[config.mk]
export PLATFORM = asap7
export DESIGN_NAME = deck_shuffle_ctrl
export DESIGN_NICKNAME = d
export VERILOG_FILES = /design/src/rtl/deck_shuffle_ctrl.sv
export SDC_FILE = /design/constraint.sdc
export NUM_CORES = 1
export LEC_CHECK = 0
export ABC_AREA = 1
export BUFFER_PORTS_ARGS = -buffer_cell BUFx2_ASAP7_75t_R
export CORE_ASPECT_RATIO = 1.75
export CORE_MARGIN = 1
export CORE_UTILIZATION = 55
export CORNER = BC
export DETAILED_ROUTE_END_ITERATION = 7
export GPL_ROUTABILITY_DRIVEN = 0
export PLACE_DENSITY = 0.83
export SETUP_SLACK_MARGIN = 5.0
export SLEW_MARGIN = 20
export SYNTH_ARGS = -nofsm -noshare
export SYNTH_HDL_FRONTEND = slang
export SYNTH_SLANG_ARGS = --single-unit
[constraint.sdc]
# times in ps, capacitances in fF
create_clock -name i_clk -period 335 [get_ports i_clk]
set_input_delay 33.5 -clock i_clk [delete_from_list [all_inputs] [get_ports i_clk]]
set_output_delay 33.5 -clock i_clk [all_outputs]
set_load 0.5 [all_outputs]
[src/rtl/deck_shuffle_ctrl.sv]
// rtl/deck_shuffle_ctrl.sv - deck store, LFSR swap shuffler and one-card-per-request dealer
module deck_shuffle_ctrl #(
    parameter int DECK_SIZE = 52,
    parameter int IDX_W     = 6,
    parameter int SWAPS     = 52
) (
    input  logic             i_clk,
    input  logic             i_rst_n,
    input  logic             i_shuffle_req,
    input  logic [IDX_W-1:0] i_seed,
    input  logic             i_deal_req,
    output logic             o_busy,
    output logic             o_card_valid,
    output logic [IDX_W-1:0] o_card,
    output logic [3:0]       o_card_value,
    output logic [IDX_W-1:0] o_cards_left,
    output logic             o_deck_empty
);

    localparam int               SW_W         = (SWAPS > 1) ? $clog2(SWAPS) : 1;
    localparam logic [IDX_W-1:0] LP_DECK      = IDX_W'(DECK_SIZE);
    localparam logic [IDX_W-1:0] LP_LAST      = IDX_W'(DECK_SIZE - 1);
    localparam logic [SW_W-1:0]  LP_SWAP_LAST = SW_W'(SWAPS - 1);

    typedef enum logic [1:0] {
        S_IDLE,
        S_INIT,
        S_SHUFFLE,
        S_READY
    } state_t;

    state_t           r_state;
    state_t           w_state_nxt;
    logic             w_start;
    logic             w_init_done;
    logic             w_swap_done;
    logic             w_deal;

    logic [IDX_W-1:0] r_lfsr;
    logic [IDX_W-1:0] r_idx;
    logic [SW_W-1:0]  r_swap_cnt;
    logic [IDX_W-1:0] r_ptr;
    logic             r_busy;
    logic             r_card_valid;
    logic [IDX_W-1:0] r_card;
    logic [3:0]       r_card_value;
    logic [IDX_W-1:0] r_cards_left;
    logic             r_deck_empty;
    logic [IDX_W-1:0] r_deck [DECK_SIZE];

    logic [IDX_W-1:0] w_lfsr_a;
    logic [IDX_W-1:0] w_lfsr_b;
    logic [IDX_W-1:0] w_a;
    logic [IDX_W-1:0] w_b;
    logic [IDX_W-1:0] w_deck_a;
    logic [IDX_W-1:0] w_deck_b;

    // x^6+x^5+1 Fibonacci step: shift left, feed back b5^b4
    function automatic logic [IDX_W-1:0] lfsr_step(input logic [IDX_W-1:0] v);
        return {v[IDX_W-2:0], v[IDX_W-1] ^ v[IDX_W-2]};
    endfunction

    // Fold LFSR values beyond the deck back into range
    function automatic logic [IDX_W-1:0] idx_map(input logic [IDX_W-1:0] r);
        return (r >= LP_DECK) ? (r - LP_DECK) : r;
    endfunction

    // Blackjack value: rank = card mod 13, ace=1, face cards capped at 10
    function automatic logic [3:0] card_val(input logic [IDX_W-1:0] c);
        logic [IDX_W-1:0] m;
        m = c % IDX_W'(13);
        return (m >= IDX_W'(9)) ? 4'd10 : (m[3:0] + 4'd1);
    endfunction

    assign w_lfsr_a = lfsr_step(r_lfsr);
    assign w_lfsr_b = lfsr_step(w_lfsr_a);
    assign w_a      = idx_map(w_lfsr_a);
    assign w_b      = idx_map(w_lfsr_b);
    assign w_deck_a = r_deck[w_a];
    assign w_deck_b = r_deck[w_b];

    // Next state and per-cycle control strobes; shuffle beats deal in READY
    always_comb begin
        w_state_nxt = r_state;
        w_start     = 1'b0;
        w_init_done = 1'b0;
        w_swap_done = 1'b0;
        w_deal      = 1'b0;
        case (r_state)
            S_IDLE: begin
                if (i_shuffle_req) begin
                    w_start     = 1'b1;
                    w_state_nxt = S_INIT;
                end
            end
            S_INIT: begin
                if (r_idx == LP_LAST) begin
                    w_init_done = 1'b1;
                    w_state_nxt = S_SHUFFLE;
                end
            end
            S_SHUFFLE: begin
                if (r_swap_cnt == LP_SWAP_LAST) begin
                    w_swap_done = 1'b1;
                    w_state_nxt = S_READY;
                end
            end
            S_READY: begin
                if (i_shuffle_req) begin
                    w_start     = 1'b1;
                    w_state_nxt = S_INIT;
                end else if (i_deal_req && (r_ptr < LP_DECK)) begin
                    w_deal = 1'b1;
                end
            end
            default: w_state_nxt = S_IDLE;
        endcase
    end

    // State register
    always_ff @(posedge i_clk or negedge i_rst_n) begin
        if (!i_rst_n) begin
            r_state <= S_IDLE;
        end else begin
            r_state <= w_state_nxt;
        end
    end

    // Sequencing counters, LFSR and dealer outputs
    always_ff @(posedge i_clk or negedge i_rst_n) begin
        if (!i_rst_n) begin
            r_lfsr       <= IDX_W'(1);
            r_idx        <= '0;
            r_swap_cnt   <= '0;
            r_ptr        <= '0;
            r_busy       <= 1'b0;
            r_card_valid <= 1'b0;
            r_card       <= '0;
            r_card_value <= '0;
            r_cards_left <= '0;
            r_deck_empty <= 1'b1;
        end else begin
            r_card_valid <= w_deal;
            if (w_start) begin
                r_lfsr       <= (i_seed == '0) ? IDX_W'(1) : i_seed;
                r_idx        <= '0;
                r_ptr        <= '0;
                r_busy       <= 1'b1;
                r_deck_empty <= 1'b1;
                r_cards_left <= '0;
            end else if (r_state == S_INIT) begin
                r_idx      <= w_init_done ? '0 : (r_idx + IDX_W'(1));
                r_swap_cnt <= '0;
            end else if (r_state == S_SHUFFLE) begin
                r_lfsr     <= w_lfsr_b;
                r_swap_cnt <= r_swap_cnt + SW_W'(1);
                if (w_swap_done) begin
                    r_ptr        <= '0;
                    r_cards_left <= LP_DECK;
                    r_deck_empty <= 1'b0;
                    r_busy       <= 1'b0;
                end
            end else if (w_deal) begin
                r_card       <= r_deck[r_ptr];
                r_card_value <= card_val(r_deck[r_ptr]);
                r_ptr        <= r_ptr + IDX_W'(1);
                r_cards_left <= r_cards_left - IDX_W'(1);
                if (r_ptr == LP_LAST) begin
                    r_deck_empty <= 1'b1;
                end
            end
        end
    end

    // Deck store: identity fill in INIT, one two-entry swap per SHUFFLE cycle
    always_ff @(posedge i_clk) begin
        if (r_state == S_INIT) begin
            r_deck[r_idx] <= r_idx;
        end else if (r_state == S_SHUFFLE) begin
            r_deck[w_a] <= w_deck_b;
            r_deck[w_b] <= w_deck_a;
        end
    end

    assign o_busy       = r_busy;
    assign o_card_valid = r_card_valid;
    assign o_card       = r_card;
    assign o_card_value = r_card_value;
    assign o_cards_left = r_cards_left;
    assign o_deck_empty = r_deck_empty;

endmodule

[asap7_excerpts/config.mk]
# Excerpt of asap7/config.mk
# The design's config.mk overrides what is set with ?=.
export DONT_USE_CELLS          = *x1p*_ASAP7* *xp*_ASAP7*
export DONT_USE_CELLS          += SDF* ICG*
export IO_PLACER_H             ?= M4
export IO_PLACER_V             ?= M5
export PLACE_DENSITY ?= 0.60
export MIN_ROUTING_LAYER       ?= M2
export MIN_CLK_ROUTING_LAYER   ?= M4
export MAX_ROUTING_LAYER       ?= M7
[asap7_excerpts/tech.lef]
# Excerpt of asap7/lef/asap7_tech_1x_201209.lef
LAYER M2
  TYPE ROUTING ;
  DIRECTION HORIZONTAL ;
  WIDTH 0.018 ;
  PITCH 0.045 0.036 ;
END M2
LAYER M3
  TYPE ROUTING ;
  DIRECTION VERTICAL ;
  PITCH 0.036 ;
  WIDTH 0.018 ;
END M3
LAYER M4
  TYPE ROUTING ;
  DIRECTION HORIZONTAL ;
  PITCH 0.048 ;
  WIDTH 0.024 ;
END M4
LAYER M5
  TYPE ROUTING ;
  DIRECTION VERTICAL ;
  PITCH 0.048 ;
  WIDTH 0.024 ;
END M5
LAYER M6
  TYPE ROUTING ;
  DIRECTION HORIZONTAL ;
  PITCH 0.064 ;
  WIDTH 0.032 ;
END M6
LAYER M7
  TYPE ROUTING ;
  DIRECTION VERTICAL ;
  PITCH 0.064 ;
  WIDTH 0.032 ;
  TYPE ROUTING ;
  DIRECTION VERTICAL ;
END M7
# Excerpt of asap7/lef/asap7sc7p5t_28_R_1x_220121a.lef
SITE asap7sc7p5t
  CLASS CORE ;
  SIZE 0.054 BY 0.270 ;
END asap7sc7p5t
[asap7_excerpts/setRC.tcl]
# Excerpt of asap7/setRC.tcl
# Resistance in kohm and capacitance in fF, per um of wire. Final timing uses extracted values instead.
set_layer_rc -layer M2 -resistance 4.62311E-02 -capacitance 1.84542E-01
set_layer_rc -layer M3 -resistance 3.63251E-02 -capacitance 1.53955E-01
set_layer_rc -layer M4 -resistance 2.03083E-02 -capacitance 1.89434E-01
set_layer_rc -layer M5 -resistance 1.93005E-02 -capacitance 1.71593E-01
set_layer_rc -layer M6 -resistance 1.18619E-02 -capacitance 1.76146E-01
set_layer_rc -layer M7 -resistance 1.25311E-02 -capacitance 1.47030E-01
set_wire_rc -signal -resistance 3.23151E-02 -capacitance 1.73323E-01
set_wire_rc -clock -resistance 5.13971E-02 -capacitance 1.44549E-01
[asap7_excerpts/cells.lib]
/* Excerpt of the cell library that the flow read, with its values unchanged. It holds, for a
   selection of cell families, the type with the most total area after synthesis of the first run.
   It also covers part of the worst setup path after layout of the first run. Some of that path's
   arcs have their delay table, with only the index points near the path's slews and loads. Of an
   arc's conditions, only those that set its delay on the path are kept. The other tables are
   samples, cut to their first index points. Units and nominal conditions, the same in each file,
   are given once. Other cells, attributes and tables are omitted. */
/* asap7/lib/NLDM/asap7sc7p5t_AO_RVT_FF_nldm_211120.lib.gz */
library (asap7sc7p5t_AO_RVT_FF_nldm_211120) {
  delay_model : table_lookup;
  capacitive_load_unit (1,ff);
  leakage_power_unit : "1pW";
  time_unit : "1ps";
  voltage_unit : "1V";
  nom_temperature : 0;
  nom_voltage : 0.77;
  operating_conditions (PVT_0P77V_0C) {
    process : 1;
    temperature : 0;
    voltage : 0.77;
  }
  lu_table_template (delay_template_7x7_x1) {
    variable_1 : input_net_transition;
    variable_2 : total_output_net_capacitance;
  }
  cell (AO21x1_ASAP7_75t_R) {
    area : 0.08748;
    leakage_power () {
      value : 82.0151;
    }
    pin (Y) {
      direction : output;
      function : "(A1 * A2) + (B)";
    }
    pin (A1) {
      direction : input;
      capacitance : 0.620008;
    }
    pin (A2) {
      direction : input;
      capacitance : 0.634173;
    }
    pin (B) {
      direction : input;
      capacitance : 0.634463;
    }
  }
  cell (AOI21x1_ASAP7_75t_R) {
    area : 0.11664;
    pin (Y) {
      direction : output;
      function : "(!A1 * !B) + (!A2 * !B)";
      timing () {
        related_pin : "A2";
        timing_sense : negative_unate;
        timing_type : combinational;
        cell_rise (delay_template_7x7_x1) {
          index_1 ("5, 10, 20");
          index_2 ("1.44, 2.88, 5.76");
          values ( \
            "9.43794, 13.1391, 20.4504", \
            "10.6628, 14.3608, 21.6687", \
            "12.7651, 16.7629, 24.143" \
          );
        }
      }
    }
    pin (A1) {
      direction : input;
      capacitance : 1.23979;
    }
    pin (A2) {
      direction : input;
      capacitance : 1.08977;
    }
    pin (B) {
      direction : input;
      capacitance : 1.24162;
    }
  }
}
/* asap7/lib/NLDM/asap7sc7p5t_INVBUF_RVT_FF_nldm_220122.lib.gz */
library (asap7sc7p5t_INVBUF_RVT_FF_nldm_211120) {
  lu_table_template (delay_template_7x7_x1) {
    variable_1 : input_net_transition;
    variable_2 : total_output_net_capacitance;
  }
  cell (BUFx6f_ASAP7_75t_R) {
    area : 0.1458;
    pin (Y) {
      direction : output;
      function : "A";
      timing () {
        related_pin : "A";
        timing_sense : positive_unate;
        timing_type : combinational;
        cell_rise (delay_template_7x7_x1) {
          index_1 ("10, 20, 40");
          index_2 ("11.52, 23.04");
          values ( \
            "17.3573, 22.7503", \
            "19.9247, 25.3504", \
            "23.5191, 28.9429" \
          );
        }
      }
    }
    pin (A) {
      direction : input;
      capacitance : 1.33316;
    }
  }
  cell (INVx11_ASAP7_75t_R) {
    area : 0.18954;
    pin (Y) {
      direction : output;
      function : "!A";
      timing () {
        related_pin : "A";
        timing_sense : negative_unate;
        timing_type : combinational;
        cell_fall (delay_template_7x7_x1) {
          index_1 ("20, 40");
          index_2 ("23.04, 46.08");
          values ( \
            "12.8084, 18.4969", \
            "16.3198, 23.6415" \
          );
        }
      }
    }
    pin (A) {
      direction : input;
      capacitance : 7.03392;
    }
  }
}
/* asap7/lib/NLDM/asap7sc7p5t_OA_RVT_FF_nldm_211120.lib.gz */
library (asap7sc7p5t_OA_RVT_FF_nldm_211120) {
  lu_table_template (delay_template_7x7_x1) {
    variable_1 : input_net_transition;
    variable_2 : total_output_net_capacitance;
  }
  cell (OAI21x1_ASAP7_75t_R) {
    area : 0.11664;
    leakage_power () {
      value : 91.5746;
    }
    pin (Y) {
      direction : output;
      function : "(!A1 * !A2) + (!B)";
      timing () {
        related_pin : "B";
        timing_sense : negative_unate;
        timing_type : combinational;
        when : "(!A1 * A2)";
        cell_fall (delay_template_7x7_x1) {
          index_1 ("5, 10, 20");
          index_2 ("0.72, 1.44, 2.88");
          values ( \
            "6.41503, 7.94793, 10.8912", \
            "7.78411, 9.36725, 12.2977", \
            "9.66994, 11.7389, 15.2334" \
          );
        }
      }
    }
    pin (A1) {
      direction : input;
      capacitance : 1.23921;
    }
    pin (A2) {
      direction : input;
      capacitance : 1.07892;
    }
    pin (B) {
      direction : input;
      capacitance : 1.37889;
    }
  }
}
/* asap7/lib/NLDM/asap7sc7p5t_SIMPLE_RVT_FF_nldm_211120.lib.gz */
library (asap7sc7p5t_SIMPLE_RVT_FF_nldm_250407) {
  lu_table_template (delay_template_7x7) {
    variable_1 : input_net_transition;
    variable_2 : total_output_net_capacitance;
  }
  cell (NAND2x1_ASAP7_75t_R) {
    area : 0.08748;
    cell_leakage_power : 73.0228;
    leakage_power () {
      value : 73.0228;
    }
    pin (Y) {
      direction : output;
      function : "(!A) + (!B)";
      timing () {
        related_pin : "A";
        timing_sense : negative_unate;
        timing_type : combinational;
        cell_fall (delay_template_7x7) {
          index_1 ("5, 10, 20");
          index_2 ("1.44, 2.88, 5.76, 11.52");
          values ( \
            "7.16922, 10.1039, 15.9125, 27.5107", \
            "8.19198, 11.166, 17.006, 28.6087", \
            "9.55224, 12.9468, 19.0134, 30.6546" \
          );
        }
      }
    }
    pin (A) {
      direction : input;
      capacitance : 1.07898;
    }
    pin (B) {
      direction : input;
      capacitance : 1.08055;
    }
  }
  cell (NOR2x1_ASAP7_75t_R) {
    area : 0.08748;
    cell_leakage_power : 45.8729;
    leakage_power () {
      value : 45.8729;
    }
    pin (Y) {
      direction : output;
      function : "(!A * !B)";
      timing () {
        related_pin : "B";
        timing_sense : negative_unate;
        timing_type : combinational;
        cell_fall (delay_template_7x7) {
          index_1 ("20, 40, 80");
          index_2 ("1.44, 2.88");
          values ( \
            "11.4265, 15.6103", \
            "14.5169, 20.0074", \
            "18.6409, 25.8586" \
          );
        }
      }
    }
    pin (A) {
      direction : input;
      capacitance : 1.08944;
    }
    pin (B) {
      direction : input;
      capacitance : 1.10419;
    }
  }
  cell (XOR2x1_ASAP7_75t_R) {
    area : 0.17496;
    pin (Y) {
      direction : output;
      function : "(A * !B) + (!A * B)";
      timing () {
        related_pin : "A";
        timing_sense : positive_unate;
        timing_type : combinational;
        when : "!B";
        cell_fall (delay_template_7x7) {
          index_1 ("20, 40, 80");
          index_2 ("1.44, 2.88");
          values ( \
            "20.9008, 23.2876", \
            "24.433, 26.9139", \
            "29.7965, 32.4246" \
          );
        }
      }
    }
    pin (A) {
      direction : input;
      capacitance : 1.70045;
    }
    pin (B) {
      direction : input;
      capacitance : 1.69692;
    }
  }
}
/* asap7/lib/NLDM/asap7sc7p5t_SEQ_RVT_FF_nldm_220123.lib */
library (asap7sc7p5t_SEQ_RVT_FF_nldm_220123) {
  power_lut_template (passive_power_template_7x1) {
    variable_1 : input_transition_time;
  }
  cell (DFFHQNx1_ASAP7_75t_R) {
    area : 0.2916;
    leakage_power () {
      value : 150.698;
    }
    pin (QN) {
      direction : output;
      function : "IQN";
    }
    pin (CLK) {
      direction : input;
      capacitance : 0.52201;
      internal_power () {
        when : "(!D * !QN)";
        fall_power (passive_power_template_7x1) {
          index_1 ("5, 10, 20");
          values ( \
            "0.729938, 0.724046, 0.718802" \
          );
        }
      }
    }
    pin (D) {
      direction : input;
      capacitance : 0.62135;
    }
    ff (IQN,IQNN) {
      clocked_on : "CLK";
      next_state : "!D";
    }
  }
}
== Yosys cells after proc, flatten, opt, wreduce, memory -nomap -nowiden ==
Memory sizes are Yosys's and may differ from the RTL's.
Index checks and enable logic that the tools add are counted.
Word-level totals
  bits in writable memories: 312
  memories kept: 1
  flip-flop bits (word level): 45
  logic and storage cells: 110
  input port bits: 10
Operators by class
  $lt $le $gt $ge: 4
  bitwise gates (word level): 5
  add/sub/neg operators: 7
  mux-type cells: 52
  reductions and logical operators: 18
  div/mod/pow operators: 1
  equal/unequal tests: 11
Memory list
  r_deck: depth 52, bits a word 6, rd ports 3, clocked after memory_dff 0, write ports 2, RTL line 49  | logic [IDX_W-1:0] r_deck [DECK_SIZE];
Operators by type and width (number)
  two-way mux 6 bit: 23
  two-way mux 1 bit: 24
  adder 6 x 1 -> 6 bit (second input constant): 3
  equality test 6 bit (second input constant): 3
  >= comparator 6 bit (second input constant): 2
  subtractor 6 bit (second input constant): 2
  AND reduction 3 bit: 3
  AND reduction 4 bit: 2
  nonzero test 2 bit: 4
  >= comparator 6 x 4 -> 1 bit (second input constant): 1
  zero test 6 bit: 1
  less-than comparator 6 bit (second input constant): 1
  modulo 6 x 4 -> 6 bit (second input constant): 1
  two-way mux 2 bit: 3
  != test 2 bit (second input constant): 3
  case mux 2 bit (3 select lines): 1
  nonzero test 3 bit: 2
  OR reduction 6 bit: 1
  subtractor 6 x 1 -> 6 bit (second input constant): 1
  adder 4 x 1 -> 4 bit (second input constant): 1
  equality test 2 bit (second input constant): 2
  two-way mux 4 bit: 1
  AND reduction 2 bit: 2
  != test 3 bit (second input constant): 1
  7 further kinds: 10

== Longest topological paths before layout ==
Gate-level depths: netlist of the first run.
  word-level depth: 9
  gate-level depth with buffers: 23
  gate-level depth less buffers: 21

== Worst setup path after synthesis of the first run ==
No wires, ideal clock.
  path type: flip-flop to flip-flop
  start point: register r_ptr[2]
  end point: register r_card_value[0] (netlist: o_card_value[0])
  library setup time: 15.1 ps
  arrival time: 348.4 ps
  clock period less this slack: 363.5 ps
  setup slack: -28.5 ps
  buffers on the path: 1
  cell stages (with the launch flop): 20
  cell sequence: DFFASRHQNx1 > INVx2 > NAND2x1 > BUFx6f > AOI21x1 > INVx1 > NAND2x1 > OAI21x1 > OAI21x1 > NOR2x1 > OAI21x1 > NOR2x1 > OAI21x1 > AOI21x1 > OAI21x1 > AOI21x1 > XOR2x1 > NOR2x1 > AOI21x1 > OAI21x1
Between the ends
  longest elaborated chain between the ends: 6
Ends and longest elaborated chain
  start, declared: RTL line 42  | logic [IDX_W-1:0] r_ptr;
  start signal, assigned: RTL line 166  | r_ptr <= r_ptr + IDX_W'(1);
  branches (longest 6 deep; another with memory (52 x 6 bit))
  end signal, assigned: RTL line 165  | r_card_value <= card_val(r_deck[r_ptr]);
  end, declared: RTL line 46  | logic [3:0] r_card_value;
Several ways; the timed one is not identified.
A chain may end at the register's enable or synchronous reset.

== Final worst setup path of the first run ==
  start point: register r_ptr[0]
  end point: register r_card_value[0] (netlist: o_card_value[0])
Same word-level chain as after synthesis.

== The excerpt's cells in the synthesized netlist of the first run ==
Cells by type
  DFFHQNx1: number 312, area of all instances 90.979 sq um
  AO21x1: number 644, area of all instances 56.337 sq um
  OAI21x1: number 436, area of all instances 50.855 sq um
  NAND2x1: number 479, area of all instances 41.903 sq um
  NOR2x1: number 185, area of all instances 16.184 sq um
  AOI21x1: number 121, area of all instances 14.113 sq um
  BUFx6f: number 11, area of all instances 1.604 sq um
  XOR2x1: number 1, area of all instances 0.175 sq um
  other types (36): number 1423, area of all instances 140.551 sq um
  total: number 3612, area of all instances 412.701 sq um

== Cell delays on the worst setup path of the routed design of the first run ==
Loads are pin plus wire capacitance. Wire resistance can move a delay away from a plain table lookup.
Start of the path
  path type: flip-flop to flip-flop
  launch clock arrival: 75.8 ps
Arc by arc
  DFFASRHQNx1: arc CLK to QN, edges rise to rise, wire delay to the input 0.0 ps, input transition 19.3 ps, load 1.57 fF, cell delay 45.0 ps
  BUFx6f: arc A to Y, edges rise to rise, wire delay to the input 0.1 ps, input transition 19.2 ps, load 19.17 fF, cell delay 23.0 ps
  INVx11: arc A to Y, edges rise to fall, wire delay to the input 0.5 ps, input transition 24.0 ps, load 28.69 fF, cell delay 11.9 ps
  BUFx6f: arc A to Y, edges fall to fall, wire delay to the input 6.8 ps, input transition 30.7 ps, load 19.52 fF, cell delay 23.8 ps
  NOR2x1: arc B to Y, edges fall to rise, wire delay to the input 4.2 ps, input transition 26.6 ps, load 2.00 fF, cell delay 14.7 ps
  OAI21x1: arc A2 to Y, edges rise to fall, wire delay to the input 0.4 ps, input transition 19.8 ps, load 1.31 fF, cell delay 9.8 ps
  AOI21x1: arc A2 to Y, edges fall to rise, wire delay to the input 0.2 ps, input transition 13.0 ps, load 2.88 fF, cell delay 14.9 ps
  INVx1: arc A to Y, edges rise to fall, wire delay to the input 0.6 ps, input transition 23.7 ps, load 1.12 fF, cell delay 9.4 ps
  NAND2x1: arc A to Y, edges fall to rise, wire delay to the input 0.1 ps, input transition 11.3 ps, load 1.64 fF, cell delay 12.3 ps
  OAI21x1: arc A2 to Y, edges rise to fall, wire delay to the input 0.3 ps, input transition 15.5 ps, load 2.94 fF, cell delay 12.4 ps
  OAI21x1: arc A2 to Y, edges fall to rise, wire delay to the input 0.8 ps, input transition 25.1 ps, load 5.66 fF, cell delay 24.3 ps
  NOR2x1: arc B to Y, edges rise to fall, wire delay to the input 2.0 ps, input transition 41.3 ps, load 2.11 fF, cell delay 17.1 ps
  OAI21x1: arc A1 to Y, edges fall to rise, wire delay to the input 0.2 ps, input transition 20.6 ps, load 2.02 fF, cell delay 15.7 ps
  BUFx3: arc A to Y, edges rise to rise, wire delay to the input 0.2 ps, input transition 19.9 ps, load 1.57 fF, cell delay 15.9 ps
  NAND2x1: arc A to Y, edges rise to fall, wire delay to the input 0.3 ps, input transition 7.0 ps, load 4.49 fF, cell delay 13.3 ps
  NAND2x2: arc B to Y, edges fall to rise, wire delay to the input 1.1 ps, input transition 25.7 ps, load 1.64 fF, cell delay 11.5 ps
  OAI21x1: arc B to Y, edges rise to fall, wire delay to the input 0.2 ps, input transition 12.5 ps, load 1.89 fF, cell delay 10.8 ps
  AOI21x1: arc B to Y, edges fall to rise, wire delay to the input 0.4 ps, input transition 15.6 ps, load 2.75 fF, cell delay 15.9 ps
  AOI21x1: arc A2 to Y, edges rise to fall, wire delay to the input 0.7 ps, input transition 22.7 ps, load 4.52 fF, cell delay 16.9 ps
  XOR2x1: arc A to Y, edges fall to fall, wire delay to the input 0.7 ps, input transition 30.0 ps, load 1.87 fF, cell delay 23.3 ps
  NOR2x1: arc B to Y, edges fall to rise, wire delay to the input 0.1 ps, input transition 16.8 ps, load 1.13 fF, cell delay 10.0 ps
  AOI21x1: arc A2 to Y, edges rise to fall, wire delay to the input 0.0 ps, input transition 12.6 ps, load 2.59 fF, cell delay 11.3 ps
  OAI21x1: arc A2 to Y, edges fall to rise, wire delay to the input 0.2 ps, input transition 20.3 ps, load 0.84 fF, cell delay 11.0 ps
At the end point
  arrival time: 469.8 ps
  required time: 395.2 ps
  setup slack: -74.7 ps

==> results of run 1 <==
-- worst max-delay path: cells and delay by family, from the launching register on --
| kind | cells | cell delay (ps) |
|---|---|---|
| flip-flops | 1 | 45 |
| buffers and inverters | 5 | 84 |
| AND/OR/NAND/NOR | 6 | 79 |
| XOR/XNOR | 1 | 23 |
| AO/OA/AOI/OAI | 10 | 143 |
-- per-layer routing --
metal	up-vias	share of wire	GRT usage	routed length, µm
M2	21300	0.20	0.369	3550
M7	-	0.012	0.0258	213
M3	6128	0.45	0.443	8140
M1	13600	-	-	-
M5	220	0.16	0.198	2880
M6	75	0.0070	0.00516	125
M4	2298	0.17	0.0696	3010
-- registers in the layout (all words and copies together), names as in the netlist --
signal / flops
r_idx: 6
o_card_value: 4
o_cards_left: 6
r_deck: 312
o_card: 6
r_lfsr: 6
o_busy: 1
o_deck_empty: 1
r_state: 2
r_ptr: 6
o_card_valid: 1
r_swap_cnt: 6
-- area by class of cell --
class / count / share of cell area
clock inverter: 8 / 0.00221
sequential: 357 / 0.208
tap: 266 / 0.0149
clock buffer: 23 / 0.0127
timing repair buffer: 780 / 0.187
inverter: 293 / 0.0260
timing repair inverter: 1 / 0.000140
multi-input combinational: 2688 / 0.546
tie: 45 / 0.00378
-- logic make-up after synthesis --
family                 count (synthesis)  share of synthesized area
AO/OA/AOI/OAI                       1761                      0.448
XOR/XNOR                               3                    0.00120
buffers and inverters                567                     0.0869
flip-flops                           357                      0.262
other                                  1                   0.000106
AND/OR/NAND/NOR                      923                      0.202
-- placed cells by master, fill, tap and decap left out, types with 11 or more instances in the layout --
cell / n
DFFHQNx1: 312
AOI22x1: 20
OAI22x1: 23
NAND2x1: 257
BUFx3: 417
AOI21x1: 121
AOI211x1: 18
BUFx12f: 106
BUFx2: 54
AO221x1: 12
OR5x1: 15
AO32x1: 65
NOR3x1: 11
DFFASRHQNx1: 45
INVx2: 12
BUFx16f: 16
OA21x2: 376
OA211x2: 15
INVx1: 271
BUFx6f: 182
NAND2x2: 225
OR4x1: 24
NOR2x1: 177
OAI21x1: 436
AND3x1: 73
TIEHIx1: 45
AO21x1: 636
OA22x2: 20
BUFx4f: 20
AND2x2: 93
-- timing repair --
action,4_1_cts,5_1_grt
setup buffers,89,41
setup endpoints to repair,317,318
pin swaps,100,74
endpoints found under the hold margin,54,0
resized for setup,446,178
hold buffers,25,0
cloned,34,9
-- through the flow --
| stage | hold slack [ps] | TNS [ps] | util | instance area [µm²] | std cells |
|---|---|---|---|---|---|
| floorplan | 7.71 | -490 | - | 418 | 3656 |
| global placement | 39.6 | -8086 | 0.625 | 463 | 4259 |
| detailed placement | 39.9 | -8255 | 0.625 | 463 | 4259 |
| CTS | 1.90 | -7490 | 0.686 | 509 | 4427 |
| global route | 5.90 | -15722 | 0.703 | 520 | 4461 |
| finish | 2.42 | -16450 | 0.703 | 520 | 4461 |
-- worst paths after layout --
| path | endpoint |
|---|---|
| min in group i_clk | r_lfsr[0]$_DFFE_PN1P_ |
| setup reg to reg | o_card_value[0]$_DFFE_PN0P_ |
| max in group asynchronous | r_swap_cnt[0]$_DFFE_PN0P_ |
| setup / recovery | o_card_value[0]$_DFFE_PN0P_ |
| hold / removal | o_card_valid$_DFF_PN0_ |
| hold reg to reg | o_card_value[3]$_DFFE_PN0P_ |
==> out/metrics.cfg, run 1 <==
[synth]
synth_area_leaders=DFFHQNx1, AO21x1, OAI21x1
synth_area_um2=413
synth_top_area_frac=0.220
synth-seq-cells=357
ys_seq_area_frac=0.262
synthTopCellsByCount=AO21x1, NAND2x1, OAI21x1, OA21x2, DFFHQNx1
synth_ff_type=DFFHQNx1
async_flop_share=0.126
postSynthAreaPerCell_um2=0.114
yosys.area.top_type=DFFHQNx1
yosysWarnings=1
synth.most_common_cell=AO21x1
synth_cell_types=44
syn_inst=3612

[drt]
routed_via_density=9.79
via_count=43700
routed_wl_mm=17.9
drc_errors=0
drt.antenna.violating_nets=0
drtPass1Iterations=5
drt_iter0_markers=1381
wl_per_cell_um=4.02

[worst_setup_path]
r2r_start=r_ptr[0]$_DFFE_PN0P_
reg2reg_slack_ps=-75
startpoint_type=register
rr_worst_depth=22
crit_path_max_incr_delay_ps=45
crit_type=register to register
crit_top_cell=OAI21x1
crit_path_end_kind=register
path_cells=BUFx6f, INVx11, BUFx6f, NOR2x1, OAI21x1, AOI21x1, INVx1, NAND2x1, OAI21x1, OAI21x1, NOR2x1, OAI21x1, BUFx3, NAND2x1, NAND2x2, OAI21x1, AOI21x1, AOI21x1, XOR2x1, NOR2x1, AOI21x1, OAI21x1
critPathRequiredTime_ps=395
slowest_stage=DFFASRHQNx1
path_max_fanout=17
critPathLaunch=r_ptr[0]$_DFFE_PN0P_
cp.arrival_ps=470

[global_route]
grt_first_pass_wirelength_mm=23.3
grt_pass1_vias=37300
grt_max_degree=36
grt_usage=0.223
overflow=0

[cells_and_area]
drive_above_1_share=0.383
n_antenna_cell=0
seq_area_um2=108
synthToLayoutAreaGrowth_pct=26.1
fill_cells=2608
final_nets=4194
multi_input_area_um2=284

[clocking]
clockBufferDepth=3
clk_pin_slew_worst_paths_ps=29
cts_made_buffers=18
root_buffer=BUFx8
cts.sink_count=357
clk-insertion-delay-late_ps=77
h-tree-depth=1
cts_tree=built

[floorplanning]
die-area_um2=868
die_h_um=38.2
initial_core_util=0.557
ios=29
die_x_um=22.7
fp.coreArea_um2=741
row_count=133

[placement]
post-dp-hpwl_mm=11.6
io_buffers=28
pre_cts_slack_ps=-48.8

[timing]
skew_ps=10.7
worst_pin_slew_ps=103
fmax_mhz=2440
timing.final.hold_violations=0
setup_ws_ps=-74.7
min_period_ps=410
setup_viol=317
rsz0062_at_grt=true
fin_crit_sh=1.22
relSlewSlack=0.679
slew_viol_final=0

[run_status]
status=complete, but fails checks
violations=setup timing

[min_path]
hold_path_class=input pin to asynchronous set/reset pin

[run]
cap_violations=0

Power of run 1 is not shown: default switching activity piles up to over one toggle a cycle in this logic, so the estimate is an artifact.
==> run 2: changes to the inputs <==
- BUFFER_PORTS_ARGS: -buffer_cell BUFx2_ASAP7_75t_R -> -buffer_cell BUFx4_ASAP7_75t_R
- CTS_CLUSTER_SIZE: not set -> 12
- REMOVE_ABC_BUFFERS: not set -> 1
==> out/metrics.cfg, run 2 (synthesized netlist as in run 1, its figures left out) <==
[run_status]
status=complete, but fails checks  ; unchanged
violations=setup timing  ; unchanged

[timing]
slew_viol_final=0  ; unchanged
min_period_ps=416  ; was 410 ps
fin_crit_sh=1.24  ; was 1.22
skew_ps=8.00  ; was 10.7 ps
relSlewSlack=0.484  ; was 0.679
fmax_mhz=2400  ; was 2440 MHz
hold_ws_ps=4.89  ; was 2.42 ps
worst_pin_slew_ps=165  ; was 103 ps
setup_viol=316  ; was 317
rsz0062_at_grt=true  ; unchanged
setup_ws_ps=-81.0  ; was -74.7 ps
timing.final.hold_violations=0  ; unchanged

[worst_setup_path]
crit_type=register to register  ; unchanged
crit_family=compound AO/OA/AOI/OAI gates  ; unchanged
crit_top_cell=AOI21x1  ; was OAI21x1
cp.arrival_ps=472  ; was 470 ps
crit_path_end_kind=register  ; unchanged
critPathRequiredTime_ps=391  ; was 395 ps
crit_buf_inv=5  ; unchanged
crit_path_max_incr_delay_ps=46  ; was 45 ps
slowest_stage=DFFASRHQNx1  ; unchanged
path_max_fanout=25  ; was 17
path_cells=BUFx6f, BUFx6f, BUFx12f, AND2x2, AOI211x1, NOR2x1, NOR2x1, INVx1, AOI21x1, AOI21x1, NAND3x1, OAI21x1, OAI21x1, BUFx3, NAND3x1, AOI21x1, AOI21x1, XOR2x1, NOR2x1, AOI21x1, OAI21x1  ; was BUFx6f, INVx11, BUFx6f, NOR2x1, OAI21x1, AOI21x1, INVx1, NAND2x1, OAI21x1, OAI21x1, NOR2x1, OAI21x1, BUFx3, NAND2x1, NAND2x2, OAI21x1, AOI21x1, AOI21x1, XOR2x1, NOR2x1, AOI21x1, OAI21x1
startpoint_type=register  ; unchanged

[floorplanning]
fp.coreArea_um2=741  ; unchanged
ios=29  ; unchanged
die_h_um=38.2  ; unchanged
initial_core_util=0.557  ; unchanged
die_x_um=22.7  ; unchanged
die-area_um2=868  ; unchanged
row_count=133  ; unchanged

[pwr]
power_density_mw_per_mm2=44100
p_leak_nw=371
peakVddDrop_mv=18.3

[clocking]
h-tree-depth=2  ; was 1
clockBufferDepth=3  ; unchanged
cts_tree=built  ; unchanged
cts.sink_count=357  ; unchanged
cts_made_buffers=35  ; was 18
clk_pin_slew_worst_paths_ps=12  ; was 29 ps
clk-insertion-delay-late_ps=74  ; was 77 ps
root_buffer=BUFx8  ; unchanged

[placement]
dp_cells=4316  ; was 4259
post-dp-hpwl_mm=11.4  ; was 11.6 mm
io_buffers=28  ; unchanged
pre_cts_slack_ps=-57.3  ; was -48.8 ps

[drt]
routed_via_density=9.76  ; was 9.79
drt_iter0_markers=1552  ; was 1381
drc_errors=0  ; unchanged
routed_wl_mm=18.0  ; was 17.9 mm
via_count=43900  ; was 43.7k
drtPass1Iterations=6  ; was 5
wl_per_cell_um=4.00  ; was 4.02 µm
drt.antenna.violating_nets=0  ; unchanged

[cells_and_area]
largest_register_ffs=312  ; unchanged
layout_commonest_cell=AO21x1  ; unchanged
drive_above_1_share=0.352  ; was 0.383
synthToLayoutAreaGrowth_pct=25.5  ; was 26.1%
final_nets=4233  ; was 4194
n_antenna_cell=0  ; unchanged
fin_cells=4498  ; was 4461
top_register=r_deck  ; unchanged
layout.cells.most_common_list=AO21x1, BUFx3, OAI21x1  ; was AO21x1, OAI21x1, BUFx3

[run]
cap_violations=0  ; unchanged

[min_path]
hold_path_class=input pin to register  ; was input pin to asynchronous set/reset pin

[global_route]
grt_pass1_vias=37300  ; about the same
grt_usage=0.222  ; was 0.223
grt_use_m4=0.0773  ; was 0.0696
use_m2=0.364  ; was 0.369
overflow=0  ; unchanged
grt_first_pass_wirelength_mm=23.1  ; was 23.3 mm
top_usage_layer=M3  ; unchanged
grt_max_degree=57  ; was 36
m3_usage=0.444  ; was 0.443

[run 2: changes by cell type in the layout (fill, tap and decap cells not counted), moves of 14 or more]
cell,previous run,this run
NAND2x1,257,395
BUFx3,417,445
BUFx6f,182,200
BUFx4,2,30
BUFx12f,106,92
BUFx2,54,24
NAND2x2,225,87
BUFx16f,16,31
[run 2: worst paths after layout]
kind	start	endpoint	slack (ps)	cells after the start
setup / recovery	r_ptr[0]$_DFFE_PN0P_	o_card_value[2]$_DFFE_PN0P_	-81	21
hold / removal	i_shuffle_req	o_cards_left[5]$_DFFE_PN0P_	5	4
setup reg to reg	r_ptr[0]$_DFFE_PN0P_	o_card_value[2]$_DFFE_PN0P_	-81	21
hold reg to reg	o_card_value[3]$_DFFE_PN0P_	o_card_value[3]$_DFFE_PN0P_	47	1
max in group asynchronous	i_rst_n	r_lfsr[4]$_DFFE_PN0P_	255	5
min in group asynchronous	i_rst_n	r_lfsr[0]$_DFFE_PN1P_	12	5
[run 2: layout make-up]
class | instances | area [µm²]
Multi-Input combinational cell | 2688 | 276
Fill cell | 2550 | 223
Sequential cell | 357 | 108
Timing Repair Buffer | 802 | 98.6
Inverter | 293 | 13.7
Clock buffer | 44 | 11.6
Tap cell | 266 | 7.76
Tie cell | 45 | 1.97
Clock inverter | 2 | 0.525
Timing Repair inverter | 1 | 0.0875
[run 2: stage by stage]
step	total power, W	util	cell area (µm²)	setup TNS, ps
6_report	0.0229	0.699	518	-12736
5_1_grt	0.0228	0.699	518	-11023
2_1_floorplan	0.0121	-	392	-353697
4_1_cts	0.0204	0.680	504	-5994
3_3_place_gp	0.0171	0.634	470	-8775
3_5_place_dp	0.0172	0.634	470	-8417
[run 2: power breakdown]
group          internal, W  switching, W
clock             0.000968      0.000705
sequential         0.00276      0.000757
combinational      0.00821       0.00945
[run 2: worst register-to-register path, stage delays in order (launching register included)]
cell and delay [ps]:
DFFASRHQNx1 46, BUFx6f 20, BUFx6f 20, BUFx12f 17, AND2x2 34, AOI211x1 12, NOR2x1 12, NOR2x1 18
INVx1 13, AOI21x1 11, AOI21x1 16, NAND3x1 21, OAI21x1 19, OAI21x1 22, BUFx3 19, NAND3x1 9
AOI21x1 14, AOI21x1 17, XOR2x1 26, NOR2x1 12, AOI21x1 11, OAI21x1 11
[run 2: timing repair]
action / 4_1_cts / 5_1_grt
resized for setup: 257 / 188
endpoints found under the hold margin: 51 / 0
pin swaps: 152 / 109
setup endpoints to repair: 317 / 320
setup buffers: 52 / 30
gates cloned: 29 / 13
hold buffers: 16 / 0
[run 2: layer usage]
metal  wire (µm)  part of all wire
M2          3540              0.20
M6           122            0.0068
M4          3130              0.17
M7           166            0.0092
M5          2750              0.15
M3          8270              0.46
(Power assumes the default switching activity.)
==> run 3: changes to the inputs <==
- SKIP_CTS_REPAIR_TIMING: not set -> 1
- SKIP_LAST_GASP: not set -> 1
==> out/metrics.cfg, run 3 (synthesized netlist as in run 1, its figures left out) <==
[drt]
wl_per_cell_um=3.91  ; was 4.00 µm
drt_iter0_markers=1311  ; was 1552
drc_errors=0  ; unchanged
routed_wl_mm=17.6  ; was 18.0 mm
drtPass1Iterations=5  ; was 6
drt.antenna.violating_nets=0  ; unchanged
via_count=43100  ; was 43.9k
routed_via_density=9.56  ; was 9.76

[pwr]
share_seq_of_total_power=0.152  ; was 0.154
power_density_mw_per_mm2=44200  ; was 44100 mW/mm²
peakVddDrop_mv=19.8  ; was 18.3 mV
swShare=0.480  ; was 0.478
power.internal_w=0.0120  ; was 0.0119 W
p_leak_nw=374  ; was 371 nW
p_sw_w=0.0111  ; was 0.0109 W
pwr-share-clk=0.072  ; was 0.073
total_power_w=0.0231  ; was 0.0229 W
comb_power_share=0.775  ; was 0.773

[cells_and_area]
n_antenna_cell=0  ; unchanged
layout.cells.most_common_list=AO21x1, BUFx3, OAI21x1  ; unchanged
postLayoutCellArea_um2=522  ; was 518 µm²
layout_commonest_cell=AO21x1  ; unchanged
synthToLayoutAreaGrowth_pct=26.5  ; was 25.5%
largest_register_ffs=312  ; unchanged
final_nets=4240  ; was 4233
utilization=0.705  ; was 0.699
drive_above_1_share=0.378  ; was 0.352
top_register=r_deck  ; unchanged

[min_path]
whs_endpoint=o_cards_left[5]$_DFFE_PN0P_  ; unchanged
hp-start=i_shuffle_req  ; unchanged
holdPathStages=4  ; unchanged
hold_path_class=input pin to register  ; unchanged

[timing]
setup_viol=322  ; was 316
fmax_mhz=2430  ; was 2400 MHz
slew_viol_final=0  ; unchanged
setup_ws_ps=-77.1  ; was -81.0 ps
relSlewSlack=0.496  ; was 0.484
fin_crit_sh=1.23  ; was 1.24
rsz0062_at_grt=true  ; unchanged
skew_ps=8.08  ; was 8.00 ps
worst_pin_slew_ps=161  ; was 165 ps
hold_ws_ps=5.15  ; was 4.89 ps
min_period_ps=412  ; was 416 ps
timing.final.hold_violations=0  ; unchanged

[floorplanning]
fp.coreArea_um2=741  ; unchanged
die_h_um=38.2  ; unchanged
ios=29  ; unchanged
die-area_um2=868  ; unchanged
row_count=133  ; unchanged
die_x_um=22.7  ; unchanged
initial_core_util=0.557  ; unchanged

[worst_setup_path]
cp.arrival_ps=468  ; was 472 ps
crit_path_end_kind=register  ; unchanged
crit_type=register to register  ; unchanged
reg2reg_slack_ps=-77  ; was -81 ps
rr_worst_depth=21  ; unchanged
critPathRequiredTime_ps=391  ; about the same
r2r_start=r_ptr[1]$_DFFE_PN0P_  ; was r_ptr[0]$_DFFE_PN0P_
worstReg2RegEnd=o_card_value[0]$_DFFE_PN0P_  ; was o_card_value[2]$_DFFE_PN0P_
path_max_fanout=20  ; was 25
startpoint_type=register  ; unchanged

[clocking]
clk_pin_slew_worst_paths_ps=12  ; about the same
h-tree-depth=2  ; unchanged
cts_made_buffers=35  ; unchanged
cts_tree=built  ; unchanged
clk-insertion-delay-late_ps=75  ; was 74 ps
clockBufferDepth=3  ; unchanged
cts.sink_count=357  ; unchanged
root_buffer=BUFx8  ; unchanged

[global_route]
grt_usage=0.201  ; was 0.222
grt_first_pass_wirelength_mm=21.1  ; was 23.1 mm
grt_pass1_vias=34700  ; was 37.3k
grt_max_degree=57  ; unchanged
overflow=0  ; unchanged

[placement]
post-dp-hpwl_mm=11.4  ; unchanged
placed_area_um2=470  ; unchanged
io_buffers=28  ; unchanged
pre_cts_slack_ps=-57.3  ; unchanged

[run_status]
status=complete, but fails checks  ; unchanged
violations=setup timing  ; unchanged

[run]
cap_violations=0  ; unchanged

-- run 3: cell types whose count changed in the layout (fill, tap and decap cells not counted), sizes merged --
cell / change
INV: +2
BUF: +6
CKINVDC: -1
-- run 3: layout make-up --
type / instances / area (µm²)
multi-input combinational: 2688 / 281
fill: 2476 / 219
sequential: 357 / 108
timing repair buffer: 808 / 97.8
inverter: 293 / 13.5
clock buffer: 44 / 11.6
tap: 266 / 7.76
tie: 45 / 1.97
clock inverter: 2 / 0.525
timing repair inverter: 2 / 0.190
-- run 3: worst max path at each step --
stage	from	end	slack, ps	cells past startpoint
6_report	r_ptr[1]$_DFFE_PN0P_	o_card_value[0]$_DFFE_PN0P_	-77	21
5_1_grt	r_ptr[0]$_DFFE_PN0P_	o_card_value[0]$_DFFE_PN0P_	-77	22
4_1_cts	r_ptr[0]$_DFFE_PN0P_	o_card_value[2]$_DFFE_PN0P_	-62	18
3_5_place_dp	r_ptr[0]$_DFFE_PN0P_	o_card_value[2]$_DFFE_PN0P_	-57	18
3_3_place_gp	r_ptr[0]$_DFFE_PN0P_	o_card_value[2]$_DFFE_PN0P_	-51	19
2_1_floorplan	r_lfsr[4]$_DFFE_PN0P_	r_deck[0][3]$_DFFE_PP_	-1117	14
-- run 3: power groups by stage --
stage / Combinational [W] / Sequential, W / Clock [W]
final: 0.0179 / 0.00351 / 0.00167
after global routing: 0.0179 / 0.00351 / 0.00169
after CTS: 0.0138 / 0.00346 / 0.00163
after detailed placement: 0.0137 / 0.00350 / 0
after global placement: 0.0136 / 0.00350 / 0
after floorplan: 0.00831 / 0.00374 / 0
-- run 3: worst max-delay path: stages, from the launching register on --
cell	delay [ps]
DFFASRHQNx1	47
BUFx3	23
BUFx6f	18
AOI21x1	21
NAND2x1	12
AOI21x1	18
INVx1	10
NAND2x1	12
OAI21x1	13
OAI21x1	27
NAND2x2	12
NOR2x1	14
AOI211x1	12
BUFx6f	19
NAND2x1	11
OAI21x1	12
AOI21x1	15
AOI21x1	16
XOR2x1	25
NOR2x1	11
AOI21x1	11
OAI21x1	12
-- run 3: routing by layer --
| metal | GRT usage | up-vias | wire length, µm | part of all wire |
|---|---|---|---|---|
| M2 | 0.357 | 21100 | 3500 | 0.20 |
| M7 | 0.00650 | - | 402 | 0.023 |
| M6 | 0.00218 | 117 | 116 | 0.0066 |
| M3 | 0.419 | 5935 | 8090 | 0.46 |
| M4 | 0.0522 | 1966 | 3040 | 0.17 |
| M1 | - | 13700 | - | - |
| M5 | 0.150 | 217 | 2470 | 0.14 |
-- run 3: per-stage QoR --
stage          instances  setup TNS (ps)
2_1_floorplan       3382         -353697
3_3_place_gp        4316           -8775
3_5_place_dp        4316           -8417
4_1_cts             4362          -10413
5_1_grt             4505          -13839
6_report            4505          -14410
